## config.mk

```make
export PLATFORM = asap7
export DESIGN_NAME = pipelined_adder
export DESIGN_NICKNAME = d
export VERILOG_FILES = /design/src/rtl/adder_pkg.sv /design/src/rtl/adder_segment.sv /design/src/rtl/pipelined_adder.sv
export SDC_FILE = /design/constraint.sdc
export NUM_CORES = 1
export LEC_CHECK = 0
export ABC_CLOCK_PERIOD_IN_PS = 565
export BUFFER_PORTS_ARGS = -buffer_cell BUFx2_ASAP7_75t_R
export CAP_MARGIN = 0
export CORE_MARGIN = 2
export CORE_UTILIZATION = 55
export CORNER = TC
export CTS_BUF_LIST = BUFx16f_ASAP7_75t_R
export DETAILED_ROUTE_END_ITERATION = 12
export PLACE_DENSITY = 0.89
export RECOVER_POWER = 25
export SETUP_SLACK_MARGIN = 30.0
export SYNTH_ARGS = -nofsm -noshare
export SYNTH_HDL_FRONTEND = slang
export SYNTH_SLANG_ARGS = --single-unit
```

## constraint.sdc

```tcl
# times in ps, capacitances in fF
create_clock -name clk -period 565 [get_ports clk]
set_input_delay 113 -clock clk [delete_from_list [all_inputs] [get_ports clk]]
set_output_delay 113 -clock clk [all_outputs]
set_load 1 [all_outputs]
```

## src/rtl/adder_pkg.sv

```systemverilog
// Shared definitions for the pipelined adder: default geometry, segment sizing
// and the stage record layout for the default configuration.
package adder_pkg;

  localparam int DEFAULT_WIDTH  = 16;
  localparam int DEFAULT_STAGES = 4;

  function automatic int seg_width(input int width, input int stages);
    return width / stages;
  endfunction

  typedef struct packed {
    logic                     valid;
    logic [DEFAULT_WIDTH-1:0] sum;
    logic [DEFAULT_WIDTH-1:0] opa;
    logic [DEFAULT_WIDTH-1:0] opb;
    logic                     carry;
    logic                     ovf;
  } stage_default_t;

endpackage

```

## src/rtl/adder_segment.sv

```systemverilog
// Combinational SEG-bit full adder returning {cout, carry_into_msb, sum}.
module adder_segment #(
  parameter int SEG = 4
) (
  input  logic [SEG-1:0] i_a,
  input  logic [SEG-1:0] i_b,
  input  logic           i_cin,
  output logic [SEG+1:0] o_res
);

  logic [SEG:0] w_full;
  logic         w_cmsb;

  assign w_full = {1'b0, i_a} + {1'b0, i_b} + {{SEG{1'b0}}, i_cin};
  // The MSB sum bit is a ^ b ^ carry_in, so the carry into it falls out by XOR.
  assign w_cmsb = w_full[SEG-1] ^ i_a[SEG-1] ^ i_b[SEG-1];
  assign o_res  = {w_full[SEG], w_cmsb, w_full[SEG-1:0]};

endmodule

```

## src/rtl/pipelined_adder.sv

```systemverilog
// WIDTH-bit adder split into STAGES carry-registered segments, one segment per
// clock, with a globally stalled valid/ready pipeline.
module pipelined_adder
  import adder_pkg::*;
#(
  parameter int WIDTH  = DEFAULT_WIDTH,
  parameter int STAGES = DEFAULT_STAGES
) (
  input  logic             clk,
  input  logic             rst,
  input  logic             in_valid,
  output logic             in_ready,
  input  logic [WIDTH-1:0] A,
  input  logic [WIDTH-1:0] B,
  input  logic             Cin,
  output logic             out_valid,
  input  logic             out_ready,
  output logic [WIDTH-1:0] S,
  output logic             Cout,
  output logic             Ovf
);

  localparam int SEG = seg_width(WIDTH, STAGES);

  if (STAGES < 1 || STAGES > WIDTH || (WIDTH % STAGES) != 0) begin : g_param_err
    $error("pipelined_adder: STAGES must lie in 1..WIDTH and divide WIDTH");
  end

  typedef struct packed {
    logic             valid;
    logic [WIDTH-1:0] sum;
    logic [WIDTH-1:0] opa;
    logic [WIDTH-1:0] opb;
    logic             carry;
    logic             ovf;
  } stage_t;

  stage_t         r_stage [STAGES];
  stage_t         w_src   [STAGES];
  stage_t         w_nxt   [STAGES];
  logic [SEG+1:0] w_res   [STAGES];
  logic           w_adv;

  assign w_adv    = !r_stage[STAGES-1].valid || out_ready;
  assign in_ready = w_adv;

  always_comb begin
    w_src[0]       = '0;
    w_src[0].valid = in_valid;
    w_src[0].opa   = A;
    w_src[0].opb   = B;
    w_src[0].carry = Cin;
    for (int k = 1; k < STAGES; k++) begin
      w_src[k] = r_stage[k-1];
    end
  end

  for (genvar gi = 0; gi < STAGES; gi++) begin : g_seg
    adder_segment #(.SEG(SEG)) u_seg (
      .i_a   (w_src[gi].opa[gi*SEG +: SEG]),
      .i_b   (w_src[gi].opb[gi*SEG +: SEG]),
      .i_cin (w_src[gi].carry),
      .o_res (w_res[gi])
    );
  end

  always_comb begin
    for (int k = 0; k < STAGES; k++) begin
      w_nxt[k]                     = w_src[k];
      w_nxt[k].sum[k*SEG +: SEG]   = w_res[k][SEG-1:0];
      w_nxt[k].carry               = w_res[k][SEG+1];
      w_nxt[k].ovf                 = w_res[k][SEG+1] ^ w_res[k][SEG];
    end
  end

  // Payload only loads with a valid beat so the outputs keep the last result
  // while bubbles flow through.
  always_ff @(posedge clk) begin
    if (rst) begin
      for (int k = 0; k < STAGES; k++) begin
        r_stage[k] <= '0;
      end
    end else if (w_adv) begin
      for (int k = 0; k < STAGES; k++) begin
        if (w_nxt[k].valid) begin
          r_stage[k] <= w_nxt[k];
        end else begin
          r_stage[k].valid <= 1'b0;
        end
      end
    end
  end

  assign out_valid = r_stage[STAGES-1].valid;
  assign S         = r_stage[STAGES-1].sum;
  assign Cout      = r_stage[STAGES-1].carry;
  assign Ovf       = r_stage[STAGES-1].ovf;

endmodule

```

==> results of run 1 <==
-- kinds of logic (layout without fill, tap and decap cells) --
kind of cell / Yosys count / in the layout / share of synthesized area [%]
simple gates: 10 / 10 / 1.71
xor+xnor: 9 / 9 / 2.65
buf+inv: 99 / 147 / 12.9
flops: 97 / 97 / 51.8
compound gates: 101 / 101 / 24.8
fa+ha+maj: 19 / 19 / 6.17
-- layout make-up --
class	count	area (um2)
inverters	74	3.30
clock inverters	6	0.379
clock buffers	10	3.21
flip-flops and latches	97	28.3
fillers	427	35.4
multi-input cells	139	19.2
repair buffers	57	4.17
well taps	72	2.10
-- how the worst max path moves through the flow --
stage,depth (start not counted),to,startpoint
2_1_floorplan,8,r_stage[3][49],r_stage[2][14]
3_3_place_gp,4,r_stage[1][39],out_ready
3_5_place_dp,4,r_stage[1][11],out_ready
4_1_cts,8,r_stage[3][49],r_stage[2][14]
5_1_grt,8,r_stage[3][49],r_stage[2][14]
6_report,8,r_stage[3][49],r_stage[2][14]
-- cells in the mapped netlist, types with 2 or more instances --
| cell | n | area share, % |
|---|---|---|
| MAJx2 | 7 | 1.7 |
| INVx1 | 73 | 5.9 |
| FAx1 | 12 | 4.5 |
| AO21x1 | 4 | 0.64 |
| XOR2x2 | 3 | 0.88 |
| OAI21x1 | 2 | 0.43 |
| OR3x1 | 4 | 0.64 |
| AO32x1 | 29 | 6.2 |
| XNOR2x2 | 6 | 1.8 |
| DFFHQNx1 | 97 | 52 |
| OAI22x1 | 64 | 17 |
| BUFx3 | 4 | 0.64 |
| BUFx12f | 7 | 3.4 |
| BUFx2 | 7 | 0.94 |
| NOR2x1 | 2 | 0.32 |
| BUFx6f | 7 | 1.9 |
-- cells in the final DEF (no fill, tap or decap) --
cell type / instances
DFFHQNx1: 97
INVx1: 75
OAI22x1: 64
BUFx2: 56
AO32x1: 29
FAx1: 12
BUFx16f: 10
MAJx2: 7
XNOR2x2: 6
AO21x1: 4
OR3x1: 4
NOR2x1: 3
XOR2x2: 3
INVx5: 2
OAI21x1: 2
INVx2: 2
AO21x2: 1
AOI21x1: 1
NAND2x1: 1
AND2x2: 1
OR2x2: 1
INVx3: 1
BUFx3: 1
-- worst register-to-register path: stages (launching register included) --
cell and delay (ps):
DFFHQNx1 58, INVx1 18, FAx1 25, INVx1 17, FAx1 38, FAx1 40
XOR2x2 45, XNOR2x2 36, OAI22x1 14
-- metrics by stage --
step                      cell area [um2]  hold WS (ps)  worst slack, ps  utilization (%)  total power [uW]
final                                60.6          50.1              252             63.1               452
after global routing                 60.6          50.6              239             63.1               462
after CTS                            60.7          48.4              249             63.2               454
after detailed placement             57.1          52.3              228             59.5               256
after global placement               57.1          52.0              232             59.5               255
after floorplan                      54.6          50.4              268                -               255
-- per-layer routing --
layer | track usage [%] | wire length [um] | up-vias
M6 | 0 | 0 | 0
M1 | - | - | 1205
M4 | 2.73 | 78 | 40
M3 | 9.98 | 385 | 132
M5 | 2.42 | 45 | 0
M7 | 0 | 0 | -
M2 | 11.2 | 310 | 1602
-- power by group --
part | total (uW) | switching [uW] | leakage, uW | internal [uW]
logic | 30.7 | 17.8 | 0.0231 | 12.9
registers | 220 | 5.56 | 0.0215 | 214
clock network | 202 | 77.2 | 0.00547 | 124
total | 452 | 101 | 0.0500 | 351
==> summary.md, run 1 <==
| Metric | Value |
|---|---|
| Worst hold stages | 1 |
| Hold endpoint | r_stage[1][29] |
| Cell area power density | 7450 nW/um2 |
| P_leak | 0.0500 uW |
| First-pass GRT wire length | 1390 um |
| Max-slew headroom | 13.8% |
| Outcome | complete, no violations |
| H-tree levels | 3 |
| Synthesized flop and latch total | 97 |
| Most used cell, CP | FAx1 |
| Cell Area, Synth | 54.6 um2 |
| Vias | 2979 |
| Critical Path End Type | flip-flop |
| Non-filler cells, final | 455 |
| Fin crit share | 55.4% |
| Drt pass-1 iters | 4 |
| CP Class | reg2reg |
| Largest net degree at the start of global routing | 32 |
| Num CTS Buffers | 9 |
| Area Overhead vs Synth | 11.1% |
| Final #Nets | 427 |
| Hold-fix buffer count after cts | 0 |
| Clock Skew | 4.18 ps |
| Reg-to-reg slack, setup | 252 ps |
| Crit path time final | 313 ps |
| DPL Wire Length | 626 um |
| CTS Root Cell | BUFx16f |
| Final-report hold violation count | 0 |
| Reg clk slew, reported paths | 12 ps |
| Critical Path AT | 338 ps |
| Crit Path Max Fanout | 2 |
| Clock latency at the later pin of the worst-skew pair | 48 ps |
| Sequential cell area fraction in the yosys report | 51.8% |
| Drt via density | 6.55 |
| TNS Setup | 0 ps |
| R2R Path Start | r_stage[2][14] |
| Die area | 195 um2 |
| Total grt overflow | 0 |
| Max Cap Viol | 0 |
| Top_reg_cell synth | DFFHQNx1 |
| CP Buf/Inv Count | 2 |
| Biggest regs | r_stage (97) |
| Synth Instances | 335 |
| Initial Util | 56.8% |
| Max Slew Vio Count | 0 |
| Die height | 14.0 um |
| DR iter-0 viols | 140 |
| Hold_sp | r_stage[0][29] |
| CTS sink cnt | 97 |
| Synth warn | 1 |
| Share of layout cells above drive strength 1 | 23.8% |
| Worst Tran Pin Value | 276 ps |
| Async S/R FF share, synth | 0% |
| RSZ-0062 raised after global routing | no |
| R2R depth | 8 |
| Slowest-stage cell, CP | DFFHQNx1 |
| Global placement routability congestion | 0.530 |
| Die Span X | 14.0 um |
| Setup bufs post-CTS | 0 |
| I/O pin count | 57 |
| Mean routed wirelength per cell | 1.80 um |
| Syn Area/Cell | 0.163 um2 |
| CTS tree | built |
| CORE AREA | 96.1 um2 |
| Clk buf depth | 2 |
| Worst EP required | 590 ps |
| R2R Path End | r_stage[3][49] |
| Routed WL | 820 um |
| Post-CTS sizing | 0 |
| Syn nets | 384 |
| Unique cell type count in the Yosys netlist | 23 |
| Vias in the first global route | 2895 |
| Max incr delay on CP | 58 ps |
| DRC | 0 |
| Largest register FFs | 97 |
| Final setup violation count | 0 |
| VDD IR-drop max | 2910 uV |
| IO buf count | 56 |
| Total GRT Usage | 5.35% |
| Worst-path cell chain | INVx1 > FAx1 > INVx1 > FAx1 > FAx1 > XOR2x2 > XNOR2x2 > OAI22x1 |
| Type of origin of the critical path | flip-flop |
| Inst Count DP | 439 |
| Hold crit path type | reg2reg |
| Largest Register | r_stage |
| Max Clk Rate | 3200 MHz |
| Rows | 36 |
| Ant diodes | 0 |
| ANT nets after route | 0 |
| CP top delay family | adder cells |
No activity file was read; power rests on OpenSTA's default activity.
==> run 2: changes to the inputs <==
Settings changed: ABC_CLOCK_PERIOD_IN_PS 565 to 300.
Clock period 565 ps to 300 ps, I/O delays scaled along.
==> summary.md, run 2 (same netlist as run 1, synthesis figures left out) <==
| Metric | Value |
|---|---|
| Global placement routability congestion | 0.531 |
| Final #Nets | 448 |
| CTS Root Cell | BUFx16f |
| Clock latency at the later pin of the worst-skew pair | 48 ps |
| CTS tree | built |
| Worst hold slack | 35.7 ps |
| Vias in the first global route | 2982 |
| Max-slew headroom | 53.8% |
| First-pass GRT wire length | 1440 um |
| Routed WL | 886 um |
| Rows | 36 |
| Multi-input logic area | 19.2 um2 |
| Max Clk Rate | 3420 MHz |
| DR iter-0 viols | 124 |
| Reg clk slew, reported paths | 12 ps |
| Die Span X | 14.0 um |
| P_leak | 0.0541 uW |
| Max Slew Vio Count | 0 |
| Die height | 14.0 um |
| CP Class | reg2reg |
| Biggest regs | r_stage (97) |
| VDD IR-drop max | 5600 uV |
| Critical Path End Type | flip-flop |
| I/O pin count | 57 |
| Fin crit share | 97.4% |
| Clock Skew | 4.31 ps |
| Max incr delay on CP | 58 ps |
| ANT nets after route | 0 |
| DPL Wire Length | 638 um |
| Worst Tran Pin Value | 148 ps |
| Cell area power density | 13700 nW/um2 |
| Crit path time final | 292 ps |
| Area Overhead vs Synth | 14.6% |
| RSZ-0062 raised after global routing | yes |
| Final-report hold violation count | 0 |
| Drt pass-1 iters | 4 |
| Worst EP required | 327 ps |
| Total GRT Usage | 5.63% |
| Fillers | 397 |
| Drt via density | 6.50 |
| Slowest-stage cell, CP | DFFHQNx1 |
| Mean routed wirelength per cell | 1.86 um |
| Initial Util | 56.8% |
| Register area | 28.3 um2 |
| Clk buf depth | 2 |
| M4 Wirelength | 95 um |
| Num CTS Buffers | 9 |
| CP top delay family | adder cells |
| Largest net degree at the start of global routing | 32 |
| Hold-fix buffer count after cts | 0 |
| Share of layout cells above drive strength 1 | 29.7% |
| Outcome | complete, no violations |
| M3 wire len | 450 um |
| Largest register FFs | 97 |
| Crit Path Max Fanout | 2 |
| CP Buf/Inv Count | 2 |
| Ant diodes | 0 |
| Final setup violation count | 0 |
| Most frequent cells in the layout | DFFHQNx1 (97), INVx1 (67), OAI22x1 (64) |
| Die area | 195 um2 |
| Vias | 3095 |
| Inst Count DP | 447 |
| Non-filler cells, final | 476 |
| Max Cap Viol | 0 |
| CTS sink cnt | 97 |
| Hold crit path type | in2reg |
| Largest Register | r_stage |
| TNS Setup | 0 ps |
| IO buf count | 56 |
| M2 WL | 305 um |
| CORE AREA | 96.1 um2 |
| DRC | 0 |
| Most used cell, CP | FAx1 |
| Total grt overflow | 0 |
| H-tree levels | 3 |
| Worst-path cell chain | INVx2 > FAx1 > INVx1 > FAx1 > FAx1 > XOR2x2 > XNOR2x2 > OAI22x1 |
| Type of origin of the critical path | flip-flop |
| Commonest non-fill, non-tap cell in the layout | DFFHQNx1 |
| Critical Path AT | 319 ps |
[run 2: per-layer routing]
| metal | part of all wire [%] | track usage, % |
|---|---|---|
| M5 | 3.8 | 2.36 |
| M7 | 0 | 0 |
| M6 | 0 | 0 |
| M4 | 11 | 2.71 |
| M3 | 51 | 11.3 |
| M2 | 34 | 11.1 |
[run 2: cell type report]
cell class / instances / area share [%]
Sequential cell: 97 / 45.2
Multi-Input combinational cell: 139 / 30.7
Timing Repair Buffer: 78 / 9.53
Inverter: 74 / 5.45
Clock buffer: 10 / 5.13
Tap cell: 72 / 3.36
Clock inverter: 6 / 0.606
[run 2: where the power goes]
group	internal, uW	switching, uW	total [uW]
logic	26.3	34.9	61.3
clock network	234	146	380
registers	403	10.6	414
[run 2: worst reg2reg max path, stage by stage, from the launching register on]
cell and delay [ps]:
DFFHQNx1 58, INVx2 13, FAx1 23, INVx1 17
FAx1 38, FAx1 33, XOR2x2 41, XNOR2x2 35
OAI22x1 14
[run 2: metrics by stage]
step / setup slack (ps) / power, uW / area [um2] / util, %
final: 7.84 / 855 / 62.5 / 65.1
after global routing: 0.106 / 872 / 62.5 / 65.1
after CTS: 6.85 / 857 / 62.1 / 64.6
after detailed placement: 3.30 / 483 / 57.8 / 60.2
after global placement: 6.58 / 481 / 57.8 / 60.2
after floorplan: 3.47 / 481 / 54.6 / -
[run 2: worst paths after layout]
| kind | endpoint | start | cells after the start | slack, ps |
|---|---|---|---|---|
| setup / recovery | r_stage[3][49] | r_stage[2][14] | 8 | 8 |
| hold / removal | r_stage[0][8] | B[6] | 2 | 36 |
| setup reg to reg | r_stage[3][49] | r_stage[2][14] | 8 | 8 |
| hold reg to reg | r_stage[1][10] | r_stage[0][10] | 1 | 49 |
[run 2: repair_timing]
item,CTS,global route
pin swaps,9,6
resized for setup,4,4
setup buffers,7,6
setup endpoints to repair,4,7
==> run 3: changes to the inputs <==
Settings changed: ABC_CLOCK_PERIOD_IN_PS 300 to 338.
Clock period 300 ps to 338 ps, I/O delays scaled along.
==> summary.md, run 3 (same netlist as run 1, synthesis figures left out) <==
| Metric | Value |
|---|---|
| Drt pass-1 iters | 4 |
| Worst hold stages | 2 |
| Reg-to-reg slack, setup | 38 ps |
| CORE AREA | 96.1 um2 |
| Clock latency at the later pin of the worst-skew pair | 51 ps |
| Hold crit path type | in2reg |
| Largest net degree at the start of global routing | 31 |
| Biggest regs | r_stage (97) |
| Largest Register | r_stage |
| CTS tree | built |
| Total grt overflow | 0 |
| Combinational share of power | 7.0% |
| Num CTS Buffers | 9 |
| DR iter-0 viols | 154 |
| Final-report hold violation count | 0 |
| CTS sink cnt | 97 |
| Flop pwr share | 48.3% |
| Fillers | 411 |
| Max Slew Vio Count | 0 |
| Mean routed wirelength per cell | 1.90 um |
| Die Span X | 14.0 um |
| Critical Path AT | 326 ps |
| Final #Nets | 437 |
| Most frequent cells in the layout | DFFHQNx1 (97), INVx1 (74), OAI22x1 (64) |
| ANT nets after route | 0 |
| P_leak | 0.0516 uW |
| Cell area power density | 12400 nW/um2 |
| Clock Skew | 7.37 ps |
| Max-slew headroom | 29.8% |
| CP Class | reg2reg |
| Hold-fix buffer count after cts | 0 |
| Vias | 3130 |
| Pre-CTS setup slack | 33.8 ps |
| Area Overhead vs Synth | 12.7% |
| Largest register FFs | 97 |
| R2R Path End | r_stage[3][49] |
| DRC | 0 |
| H-tree levels | 3 |
| Fin crit share | 88.8% |
| Global placement routability congestion | 0.528 |
| Total GRT Usage | 5.52% |
| Worst EP required | 364 ps |
| Type of origin of the critical path | flip-flop |
| Outcome | complete, no violations |
| Setup ws final | 38.0 ps |
| Routed WL | 884 um |
| Commonest non-fill, non-tap cell in the layout | DFFHQNx1 |
| Part of the power in the clock network | 44.7% |
| Hold_sp | B[4] |
| Drt via density | 6.73 |
| Multi-input logic area | 19.2 um2 |
| Critical Path End Type | flip-flop |
| RSZ-0062 raised after global routing | no |
| Hold endpoint | r_stage[0][6] |
| Crit path time final | 300 ps |
| P_sw | 172 uW |
| DPL Wire Length | 662 um |
| Sw Ratio | 22.6% |
| TNS Setup | 0 ps |
| VDD IR-drop max | 5390 uV |
| Final setup violation count | 0 |
| Die area | 195 um2 |
| Max Cap Viol | 0 |
| Rows | 36 |
| CTS Root Cell | BUFx16f |
| Post-CTS sizing | 0 |
| R2R depth | 8 |
| Reg clk slew, reported paths | 14 ps |
| Register area | 28.3 um2 |
| Worst Tran Pin Value | 225 ps |
| Ant diodes | 0 |
| Max Clk Rate | 3330 MHz |
| Initial Util | 56.8% |
| Crit Path Max Fanout | 2 |
| R2R Path Start | r_stage[2][1] |
| IO buf count | 56 |
| Vias in the first global route | 2925 |
| Share of layout cells above drive strength 1 | 25.7% |
| Clk buf depth | 2 |
| I/O pin count | 57 |
| Int Pwr | 588 uW |
| Die height | 14.0 um |
| First-pass GRT wire length | 1410 um |
==> run 3: cell types whose count changed in the layout (fill, tap and decap cells not counted), sizes merged <==
| cell | change |
|---|---|
| BUF | -11 |
==> run 3: per-stage QoR <==
| stage | instances | power [uW] | hold WS, ps | instance area, um2 | utilization, % |
|---|---|---|---|---|---|
| after floorplan | 335 | 427 | 50.4 | 54.6 | - |
| after global placement | 445 | 427 | 51.5 | 57.6 | 60.0 |
| after detailed placement | 445 | 429 | 52.6 | 57.6 | 60.0 |
| after CTS | 463 | 760 | 42.5 | 61.4 | 63.9 |
| after global routing | 465 | 774 | 41.7 | 61.5 | 64.0 |
| final | 465 | 760 | 40.0 | 61.5 | 64.0 |
==> run 3: power groups by stage <==
stage	combinational [uW]	clock [uW]	sequential (uW)
2_1_floorplan	52.1	0	374
3_3_place_gp	51.7	0	375
3_5_place_dp	52.7	0	376
4_1_cts	53.2	339	367
5_1_grt	55.6	351	368
6_report	53.0	339	367
==> run 3: layer usage <==
metal	GRT usage (%)	wire [um]	vias up
M7	0	0	-
M6	0	0	0
M5	2.36	42	0
M4	2.63	83	49
M3	11.0	435	174
M2	11.0	323	1682
M1	-	-	1225
==> run 3: how the worst max path moves through the flow <==
stage	startpoint	end	slack (ps)
after floorplan	r_stage[2][14]	r_stage[3][49]	41
after global placement	r_stage[2][14]	r_stage[3][49]	40
after detailed placement	r_stage[2][14]	r_stage[3][49]	34
after CTS	r_stage[2][14]	r_stage[3][49]	36
after global routing	r_stage[2][1]	r_stage[3][49]	26
final	r_stage[2][1]	r_stage[3][49]	38
==> run 3: layout make-up <==
class                           instances  area share, %
Multi-Input combinational cell        139           31.2
Sequential cell                        97           46.0
Inverter                               74           5.36
Clock buffer                           10           5.22
Clock inverter                          6          0.617
Timing Repair Buffer                   67           8.18
Tap cell                               72           3.41
==> run 3: timing repair <==
item	in CTS	in global routing
pin swaps	2	2
setup endpoints to repair	1	2
setup buffers	2	2
==> run 3: critical path, cell delays in order, from the launching register on <==
cell and delay [ps]:
DFFHQNx1 57, INVx1 17, FAx1 23, INVx1 17, FAx1 36, FAx1 37
XOR2x2 43, XNOR2x2 35, OAI22x1 14
